==> config.mk <==
export PLATFORM = ihp-sg13g2
export DESIGN_NAME = fiapp_seq
export DESIGN_NICKNAME = d
export VERILOG_FILES = /design/src/rtl/fiapp_seq.sv
export SDC_FILE = /design/constraint.sdc
export NUM_CORES = 1
export LEC_CHECK = 0
export BUFFER_PORTS_ARGS = -buffer_cell sg13g2_buf_2
export CORE_AREA = 24 24 98 101
export DETAILED_ROUTE_END_ITERATION = 10
export DIE_AREA = 0 0 122 125
export GPL_TIMING_DRIVEN = 1
export PLACE_DENSITY_LB_ADDON = 0.08
export SLEW_MARGIN = 20
export SYNTH_ARGS = -nofsm -noshare
export SYNTH_HDL_FRONTEND = slang
export SYNTH_SLANG_ARGS = --single-unit
==> constraint.sdc <==
create_clock -name clk -period 2.1 [get_ports clk]
set_input_delay 0.42 -clock clk [delete_from_list [all_inputs] [get_ports clk]]
set_output_delay 0.42 -clock clk [all_outputs]
set_load 0.05 [all_outputs]
==> src/rtl/fiapp_seq.sv <==
// fiapp_seq: serialises a bit pattern onto a fiapp pipeline and checks its o2/o3 response.
// Define FIAPP_SEQ_CHECK_EN to build the response checker; without it err/err_count stay 0.
module fiapp_seq #(
  parameter int W     = 16,
  parameter int GAP   = 0,
  parameter int CNT_W = 8
) (
  input  logic                   clk,
  input  logic                   reset_n,
  input  logic                   start,
  input  logic [W-1:0]           pattern,
  input  logic [$clog2(W+1)-1:0] len,
  input  logic                   o2,
  input  logic                   o3,
  output logic                   a,
  output logic                   enable,
  output logic                   busy,
  output logic                   done,
  output logic                   err,
  output logic [CNT_W-1:0]       err_count
);

  localparam int LW = $clog2(W + 1);
  localparam int GW = (GAP > 0) ? $clog2(GAP + 1) : 1;
  localparam logic [LW-1:0] W_LEN    = LW'(W);
  localparam logic [GW-1:0] GAP_LAST = GW'((GAP > 0) ? GAP - 1 : 0);

  typedef enum logic [2:0] {
    S_IDLE,
    S_DRIVE,
    S_GAP,
    S_DRAIN1,
    S_DRAIN2,
    S_DONE
  } state_t;

  state_t          state;
  logic [W-1:0]    pat_q;
  logic [LW-1:0]   rem;
  logic [GW-1:0]   gap_cnt;
  logic [LW-1:0]   len_clamped;

  assign len_clamped = (len > W_LEN) ? W_LEN : len;

  // pat_q is a right-shifting copy of the pattern; rem counts bits still to drive after the current one.
  always_ff @(posedge clk or negedge reset_n) begin
    if (!reset_n) begin
      state   <= S_IDLE;
      pat_q   <= '0;
      rem     <= '0;
      gap_cnt <= '0;
      a       <= 1'b0;
      enable  <= 1'b0;
      busy    <= 1'b0;
      done    <= 1'b0;
    end else begin
      enable <= 1'b0;
      done   <= 1'b0;
      case (state)
        S_IDLE: begin
          if (start) begin
            if (len_clamped != '0) begin
              state  <= S_DRIVE;
              a      <= pattern[0];
              pat_q  <= pattern >> 1;
              rem    <= len_clamped - 1'b1;
              enable <= 1'b1;
              busy   <= 1'b1;
            end else begin
              state <= S_DONE;
              done  <= 1'b1;
            end
          end
        end
        S_DRIVE: begin
          if (rem == '0) begin
            state <= S_DRAIN1;
          end else if (GAP > 0) begin
            state   <= S_GAP;
            gap_cnt <= GAP_LAST;
          end else begin
            a      <= pat_q[0];
            pat_q  <= pat_q >> 1;
            rem    <= rem - 1'b1;
            enable <= 1'b1;
          end
        end
        S_GAP: begin
          if (gap_cnt == '0) begin
            state  <= S_DRIVE;
            a      <= pat_q[0];
            pat_q  <= pat_q >> 1;
            rem    <= rem - 1'b1;
            enable <= 1'b1;
          end else begin
            gap_cnt <= gap_cnt - 1'b1;
          end
        end
        S_DRAIN1: state <= S_DRAIN2;
        S_DRAIN2: begin
          state <= S_DONE;
          busy  <= 1'b0;
          done  <= 1'b1;
        end
        S_DONE:  state <= S_IDLE;
        default: state <= S_IDLE;
      endcase
    end
  end

`ifdef FIAPP_SEQ_CHECK_EN
  logic [1:0] chk_vld;
  logic [1:0] chk_exp;
  logic       mismatch;

  assign mismatch = chk_vld[1] && ((o2 != chk_exp[1]) || (o3 == chk_exp[1]));

  // Each driven bit reaches the pipeline outputs two cycles later; stage 1 lines up with that cycle.
  always_ff @(posedge clk or negedge reset_n) begin
    if (!reset_n) begin
      chk_vld   <= '0;
      chk_exp   <= '0;
      err       <= 1'b0;
      err_count <= '0;
    end else begin
      chk_vld <= {chk_vld[0], enable};
      chk_exp <= {chk_exp[0], a};
      if (state == S_IDLE && start) begin
        err       <= 1'b0;
        err_count <= '0;
      end else if (mismatch) begin
        err <= 1'b1;
        if (err_count != '1) err_count <= err_count + 1'b1;
      end
    end
  end
`else
  logic unused_pipe_outputs;
  assign unused_pipe_outputs = o2 ^ o3;
  assign err       = 1'b0;
  assign err_count = '0;
`endif

endmodule

* After elaboration in Yosys (flattened, before gate mapping)
Index checks and enable logic that the tools add are counted.
** Storage, ports and cells
- Output and inout bits :: 13
- Register bits :: 29
- Logic and storage cells :: 62
- Bits of input ports :: 26
** Cells by class
- Equal/unequal tests :: 9
- Reduce and logical (&&, ||, !) cells :: 8
- Mux-type cells :: 33
- Magnitude comparators :: 1
- Add/sub/neg operators :: 3
** Operator list (number)
- two-way mux 16 bit :: 4
- case mux 16 bit (3 select lines) :: 1
- two-way mux 5 bit :: 5
- case mux 3 bit (5 select lines) :: 1
- case mux 5 bit (3 select lines) :: 1
- two-way mux 1 bit :: 13
- two-way mux 3 bit :: 4
- inequality test 2 bit, second input constant :: 5
- subtractor 5 x 1 -> 5 bit, second input constant :: 2
- equality test 3 x 2 -> 1 bit, second input constant :: 2
- case mux 1 bit (3 select lines) :: 2
- AND reduction 3 bit :: 2
- > comparator 5 bit, second input constant :: 1
- zero test 5 bit :: 1
- AND reduction 5 bit :: 1
- nonzero test 5 bit :: 1
- case mux 1 bit (2 select lines) :: 2
- equality test 3 x 1 -> 1 bit, second input constant :: 1
- equality test 3 bit, second input constant :: 1
- zero test 3 bit :: 1
- nonzero test 3 bit :: 1
- nonzero test 2 bit :: 1
- subtractor 1 bit, second input constant :: 1

* Logic depth before layout (Yosys ltp)
Gate-level depths: netlist (run 1).
- Depth after elaboration :: 6
- Depth in mapped cells :: 8

* Least setup slack after synthesis (run 1)
No wires, ideal clock.
- Path type :: input to register
- Start point :: input len[2]
- End point :: register a
- Path buffers :: 2
- Library setup time :: 0.123 ns
- Slack :: 0.846 ns
- Cell stages on the path :: 6
- Data required time :: 1.977 ns
- Data arrival time :: 1.130 ns
- Cell sequence :: nor3_1 > a221oi_1 > o21ai_1 > buf_8 > buf_16 > mux2_1
** On the way
- Longest elaborated chain between the ends :: 5
** Ends and longest elaborated chain
- start, declared :: line 12 : input logic [$clog2(W+1)-1:0] len,
- > comparator 5 bit :: line 43 : assign len_clamped = (len > W_LEN) ? W_LEN : len;
- two-way mux 5 bit * :: line 43
- nonzero test 5 bit * :: line 62 : if (len_clamped != '0) begin
- inequality test 2 bit (no source line) *
- AND reduction 5 bit (no source line) *
- end signal, assigned :: line 64 : a <= pattern[0];
- end signal, assigned :: line 82 : a <= pat_q[0];
- end signal, assigned :: line 91 : a <= pat_q[0];
- end, declared :: line 15 : output logic a,
Mark *: on every way between the ends. The rest lies on a longest branch, timed or not.
A chain may end at the register's enable or synchronous reset.

* Final worst setup path (run 1)
- Start point :: input len[1]
- End point :: register rem[2]
** On the way
- Longest elaborated chain between the ends :: 6
- Elaborated cells on any way between the ends :: 9
** Ends and longest elaborated chain
- > comparator 5 bit :: line 43
- two-way mux 5 bit * :: line 43
- subtractor 5 x 1 -> 5 bit :: line 66 : rem <= len_clamped - 1'b1;
- two-way mux 5 bit :: line 62
- two-way mux 5 bit :: line 61 : if (start) begin
- case mux 5 bit (3 select lines) :: line 59 : case (state)
- end signal, assigned :: line 66
- end signal, assigned :: line 84 : rem <= rem - 1'b1;
- end signal, assigned :: line 93 : rem <= rem - 1'b1;
- end, declared :: line 39 : logic [LW-1:0] rem;
Mark *: on every way between the ends. The rest lies on a longest branch, timed or not. The select of a mux whose other input is x is not followed.

==> results of run 1 <==
[routing by layer]
layer | track usage | up-vias
Metal1 | - | 597
Metal2 | 0.111 | 523
Metal3 | 0.0745 | 14
Metal4 | 0 | 0
Metal5 | 0 | -
[cell families (layout without fill, tap and decap cells)]
family	after synthesis	in the layout	synth area share
other cells	1	9	0.00251
simple gates	35	35	0.107
xor+xnor	3	3	0.0150
flops	27	27	0.457
mux	32	32	0.201
buf+inv	25	53	0.119
compound gates	27	27	0.0989
[layout make-up]
type	count	share of cell area
clock buffer	5	0.0237
inverter	9	0.0160
multi-input combinational	97	0.399
timing repair buffer	38	0.106
clock inverter	1	0.00178
sequential	27	0.432
tie	9	0.0213
[worst max path at each step]
stage,slack (ns),to,cells past startpoint,from
floorplan,0.85,a$_DFFE_PN0P_,6,len[2]
global placement,0.52,rem[2]$_DFFE_PN0P_,8,len[1]
detailed placement,0.48,rem[2]$_DFFE_PN0P_,8,len[1]
CTS,0.68,rem[2]$_DFFE_PN0P_,8,len[1]
global route,0.55,rem[2]$_DFFE_PN0P_,8,len[1]
finish,0.69,rem[2]$_DFFE_PN0P_,8,len[1]
[cell usage in the layout (no fill, tap or decap)]
| cell | count |
|---|---|
| or2_1 | 1 |
| nand2_1 | 8 |
| or3_1 | 1 |
| buf_2 | 27 |
| a22oi_1 | 5 |
| nor2_2 | 1 |
| a21oi_2 | 1 |
| a221oi_1 | 3 |
| nand4_1 | 1 |
| nor3_2 | 1 |
| nand3_1 | 4 |
| a21o_1 | 3 |
| a21oi_1 | 4 |
| tielo | 9 |
| dfrbpq_1 | 27 |
| nor2b_1 | 2 |
| o21ai_1 | 11 |
| and4_1 | 1 |
| nor3_1 | 2 |
| buf_4 | 5 |
| xor2_1 | 1 |
| buf_1 | 11 |
| mux2_2 | 1 |
| xnor2_1 | 2 |
| inv_1 | 10 |
| mux2_1 | 31 |
| nand2b_1 | 3 |
| nor2_1 | 8 |
| and2_1 | 2 |
[power by group through the flow]
stage / combinational, mW / clock (mW) / sequential (mW)
global placement: 0.846 / 0 / 1.10
CTS: 0.872 / 0.200 / 1.10
floorplan: 0.902 / 0 / 1.12
finish: 0.868 / 0.192 / 1.10
detailed placement: 0.863 / 0 / 1.11
global route: 0.954 / 0.219 / 1.12
[flip-flops by register name, summed over array words and instances, names as in the netlist]
register,flops
pat_q,15
rem,5
state,3
a,1
busy,1
done,1
enable,1
[tightest hold or removal path: cells and delay by family (launching register included)]
| kind | cells | cell delay [ns] |
|---|---|---|
| AOI/OAI and AO/OA | 1 | 0.04 |
| buffers and inverters | 1 | 0.03 |
| DFF | 1 | 0.19 |
[per-stage QoR]
stage,instance area (um2),utilization,cells,hold slack [ns]
2_1_floorplan,2950,-,158,0.262
5_1_grt,3060,0.577,186,0.300
4_1_cts,3060,0.577,186,0.293
6_report,3060,0.577,186,0.295
3_5_place_dp,2980,0.562,180,0.279
3_3_place_gp,2980,0.562,180,0.276
==> out/metrics.cfg, run 1 <==
[yosys]
ys_seq_elements = 27
netlist_instances = 150
post_synth_top_area_share = 0.457
synthesis.yosys.warnings = 1
synth.largest_area_cell = dfrbpq_1
synth.distinct_cells = 29
synth_sequential_area_ratio = 0.457
synth_common_cells = mux2_1, dfrbpq_1, o21ai_1
synth_area_per_inst_um2 = 19.3
ys_dominant_reg_cell = dfrbpq_1
yosys-top-cells-area = dfrbpq_1, mux2_1, buf_16
post-synth-top-count-cell = mux2_1
mappedNetlistArea_um2 = 2900

[drt]
detail_route.drc_violations = 0
top_signal_layer_used = Metal4
routedWlPerCell_um = 25.5
routed-via-count = 1134
metal4_length_um = 56
metal3_wirelength_um = 2210
antenna_left = 0
dr.pass1.iters = 4
detail_route.wirelength.metal2_um = 2480
first_iter_violations = 65
post_drt_via_cell_ratio = 6.10
wirelength_um = 4750

[clock_network]
cts_buffers = 5
cts.sinks = 27
cts.repair.resized = 0
post_cts_hold_buffer_count = 0
clkTransAtPathRegs_ns = 0.05
cts_tree = done
cts_root_buffer = buf_4
htreeDepth = 2
clock_tree_buf_depth = 2
worst_skew_pair.late_latency_ns = 0.19
postCtsSetupRepairBufs = 0

[critical_path]
cp_top_family = buffers and inverters
crit-reg2reg-capture = a$_DFFE_PN0P_
rr_worst_depth = 6
data_required_time_of_the_critical_path_ns = 2.16
critical_path.max_fanout = 7
setup.worst_path.class = primary input to flop
critPathArrivalTime_ns = 1.47
critPathLaunchType = primary input
crit_path_end_kind = flop
critical-path-slowest-cell = buf_1
total_buffers_and_inverters_traversed_by_the_critical_path = 3
sequence_of_cells_on_the_critical_path = buf_2, nor3_1, a221oi_1, o21ai_1, buf_1, buf_1, o21ai_1, o21ai_1
path_common_cell = o21ai_1
cp_slowest_stage_delay_ns = 0.20
r2r_start = state[0]$_DFFE_PN0P_
timing.reg2reg.setup_slack_ns = 0.71

[place]
place_worst_setup_slack_ns = 0.485
port_buffers = 27
hpwl_um = 3760
finalWeightedCongestion = 0.548

[die]
starting_density = 0.545
dieHeight_um = 125
core_box_area_um2 = 5310
boundaryPins = 39
die_w_um = 122
tap-cell-count = 0
core.rowCount = 19
die_area_um2 = 15300

[min_path]
whs_endpoint = busy$_DFFE_PN0P_
hold_path_depth = 2
hold_path_startpoint = busy$_DFFE_PN0P_
holdCritPathClass = flop to flop

[pwr]
comb_power_share = 0.402
power.density_cell_area_nw_per_um2 = 707
cell_internal_pwr_mw = 1.57
power.static_leakage_nw = 155
p_seq_frac = 0.510
max-vdd-ir-drop_v = 0.00314
p_sw_frac = 0.274
switchingPower_uw = 591
p_clk_frac = 0.089
total_power_mw = 2.16

[sta]
setup-violations-final = 0
setup_slack_ns = 0.694
drv_fanout = 0
timing.fmax_mhz = 711
aggregate_negative_setup_slack_ns = 0
timing.slew.headroom = 0.898
rsz0062_at_grt = false
post-route-min-period_ns = 1.41
drv_slew = 0
worst_slew_pin_slew_ns = 0.255
finalClockSkew_ns = 0.00342
finalCritPeriodShare = 0.670
final_hold_viol_count = 0

[finish]
final_layout_size_suffix_gt1_frac = 0.194
antenna-diode-count = 0
layout.nets = 213
area_occupied_by_multi_input_gates_um2 = 1220
regArea_um2 = 1320
fillerInstances = 293
areaGrowthSynthToFinish_pct = 5.70

[global_route]
grt_start_max_net_pins = 9
grt_antenna_before_repair = 0
grt_pass1_wl_um = 7660
grt_util_all_layers = 0.0455
grt_overflow_total = 0
grt_pass1_vias = 1217

[outcome]
status = complete, no violations

[job]
cap_viol_max_count = 0

No activity file was read; power rests on OpenSTA's default activity.
==> run 2, diff against run 1 <==
- CORE_AREA: 24 24 98 101 -> 24 24 102 105
- DIE_AREA: 0 0 122 125 -> 0 0 126 129
- clock period: 2.1 -> 1.2 ns (I/O delays scaled with it)
==> run 2 against run 1 <==
Wire length grew 4.0%. Utilization is 3.2 points lower. First-iteration DRC count up 60%. Global-route usage shrank 0.096 points. Clock power is 78% higher. Combinational power up 99%. Sequential share of layout area down 1.9 points. Sequential cell count unchanged. Hold slack worse by 0.052 ns. Sequential power up 72%. Cell area increased by 4.6%. Die area increased by 6.6%. Critical path type is now flop to flop. Largest power group unchanged. Highest routed layer unchanged.
==> out/metrics.cfg, run 2 (same netlist as run 1, synthesis figures left out) <==
[outcome]
status = complete, no violations

[min_path]
holdCritPathClass = primary input to flop

[clock_network]
clock_tree_buf_depth = 2  ; unchanged
clkTransAtPathRegs_ns = 0.05  ; about the same
cts.sinks = 27  ; unchanged
cts_tree = done
cts_root_buffer = buf_4
worst_skew_pair.late_latency_ns = 0.20  ; about the same
htreeDepth = 2  ; unchanged
post_cts_hold_buffer_count = 0  ; unchanged
cts_buffers = 5  ; unchanged

[finish]
area_occupied_by_multi_input_gates_um2 = 1220  ; unchanged
finalCoreUtilization = 0.545  ; -0.0318
top_library_cells_by_usage_in_the_layout_fill_and_taps_aside = buf_2, mux2_1, dfrbpq_1
largest_registers = pat_q x15, rem x5, state x3
regArea_um2 = 1320  ; +0.14%
antenna-diode-count = 0  ; unchanged
layout.nets = 225  ; +5.6%
post_layout_nonfiller_instances = 198  ; +6.5%
largest_register_ff_count = 15  ; unchanged
final_common_cell = buf_2
top_register = pat_q
fillerInstances = 340  ; +16%
final_layout_size_suffix_gt1_frac = 0.237  ; +0.0438
areaGrowthSynthToFinish_pct = 10.6

[die]
boundaryPins = 39  ; unchanged
core.rowCount = 20  ; +1
starting_density = 0.493  ; -0.0529
core_box_area_um2 = 5880  ; +11%
dieHeight_um = 129  ; +3.2%
tap-cell-count = 0  ; unchanged
die_area_um2 = 16300  ; +6.6%
die_w_um = 126  ; +3.3%

[critical_path]
data_required_time_of_the_critical_path_ns = 1.29  ; -0.87 ns
critical_path.max_fanout = 6  ; -1
critPathArrivalTime_ns = 1.19  ; -0.28 ns
setup.worst_path.class = flop to flop
critPathLaunchType = flop
crit_path_end_kind = flop

[pwr]
power.density_cell_area_nw_per_um2 = 1240  ; +75%
power.static_leakage_nw = 183  ; +18%
max-vdd-ir-drop_v = 0.00655  ; +110%
total_power_mw = 3.96  ; +83%

[place]
port_buffers = 27  ; unchanged
hpwl_um = 3980  ; +5.7%
finalWeightedCongestion = 0.521  ; -5.0%
inst_count_dp = 191  ; +6.1%

[sta]
worst_slew_pin_slew_ns = 0.246  ; -0.00882 ns
post-route-min-period_ns = 1.10
final_hold_viol_count = 0  ; unchanged
setup-violations-final = 0  ; unchanged
drv_slew = 0  ; unchanged
aggregate_negative_setup_slack_ns = 0  ; unchanged
drv_fanout = 0  ; unchanged
timing.slew.headroom = 0.902  ; +0.00352
rsz0062_at_grt = false
finalCritPeriodShare = 0.917
timing.fmax_mhz = 909
finalClockSkew_ns = 0.00446  ; +0.00105 ns

[global_route]
grt_start_max_net_pins = 9  ; unchanged
grt_pass1_wl_um = 7960  ; +4.0%
grt_pass1_vias = 1294  ; +6.3%
grt_util_all_layers = 0.0445  ; -0.000963
grt_antenna_before_repair = 0  ; unchanged
grt_overflow_total = 0  ; unchanged

[job]
cap_viol_max_count = 0  ; unchanged

[drt]
routed-via-count = 1177  ; +3.8%
detail_route.drc_violations = 0  ; unchanged
post_drt_via_cell_ratio = 5.94  ; -2.5%
antenna_left = 0  ; unchanged
routedWlPerCell_um = 24.9  ; -2.3%
first_iter_violations = 104  ; +60%
dr.pass1.iters = 4  ; unchanged
wirelength_um = 4940  ; +4.0%

run 2: changes by cell type in the layout (fill, tap and decap cells not counted), sizes merged:
cell / previous run / this run
buf: 43 / 55
run 2: metrics by stage:
step	instance area [um2]	hold slack [ns]	worst slack, ns
finish	3200	0.243	0.0995
CTS	3180	0.248	0.0113
global route	3200	0.261	0.00406
detailed placement	3110	0.285	-0.0433
global placement	3110	0.280	-0.0126
floorplan	2950	0.262	0.126
run 2: path summary, 6_finish.rpt:
kind / depth (start not counted) / slack [ns] / to / startpoint
max: 5 / 0.1 / pat_q[3]$_DFFE_PN0P_ / state[1]$_DFFE_PN0P_
min: 3 / 0.24 / pat_q[14]$_DFFE_PN0P_ / pattern[15]
max reg2reg: 5 / 0.1 / pat_q[3]$_DFFE_PN0P_ / state[1]$_DFFE_PN0P_
min reg2reg: 2 / 0.30 / pat_q[14]$_DFFE_PN0P_ / pat_q[14]$_DFFE_PN0P_
max in group asynchronous: 2 / 0.60 / pat_q[9]$_DFFE_PN0P_ / reset_n
min in group asynchronous: 1 / 0.29 / pat_q[7]$_DFFE_PN0P_ / reset_n
run 2: metal layers:
metal / wire length (um) / share of wire / vias to the layer above / global-route usage
Metal4: 43 / 0.0087 / 0 / 0
Metal3: 2330 / 0.47 / 10 / 0.0722
Metal2: 2570 / 0.52 / 538 / 0.111
Metal1: - / - / 629 / -
Metal5: 0 / 0 / - / 0
run 2: repair_timing:
item                       in CTS  in global routing
setup endpoints to repair       0                 20
setup buffers                   0                  1
resized for setup               0                  4
run 2: final cells by class:
cell class | count | share of cell area
sequential | 27 | 0.414
multi-input combinational | 97 | 0.381
timing repair buffer | 50 | 0.145
clock buffer | 5 | 0.0227
tie | 9 | 0.0204
inverter | 9 | 0.0153
clock inverter | 1 | 0.00170
run 2: critical path, stage by stage, from the launching register on:
cell and delay, ns:
dfrbpq_2 0.23, xor2_1 0.15, and2_1 0.17, buf_2 0.15, mux2_1 0.18, mux2_1 0.11
run 2: power by group:
part	total (mW)	switching (mW)	internal [mW]
Combinational	1.73	0.749	0.980
Sequential	1.89	0.125	1.77
Clock	0.342	0.186	0.157
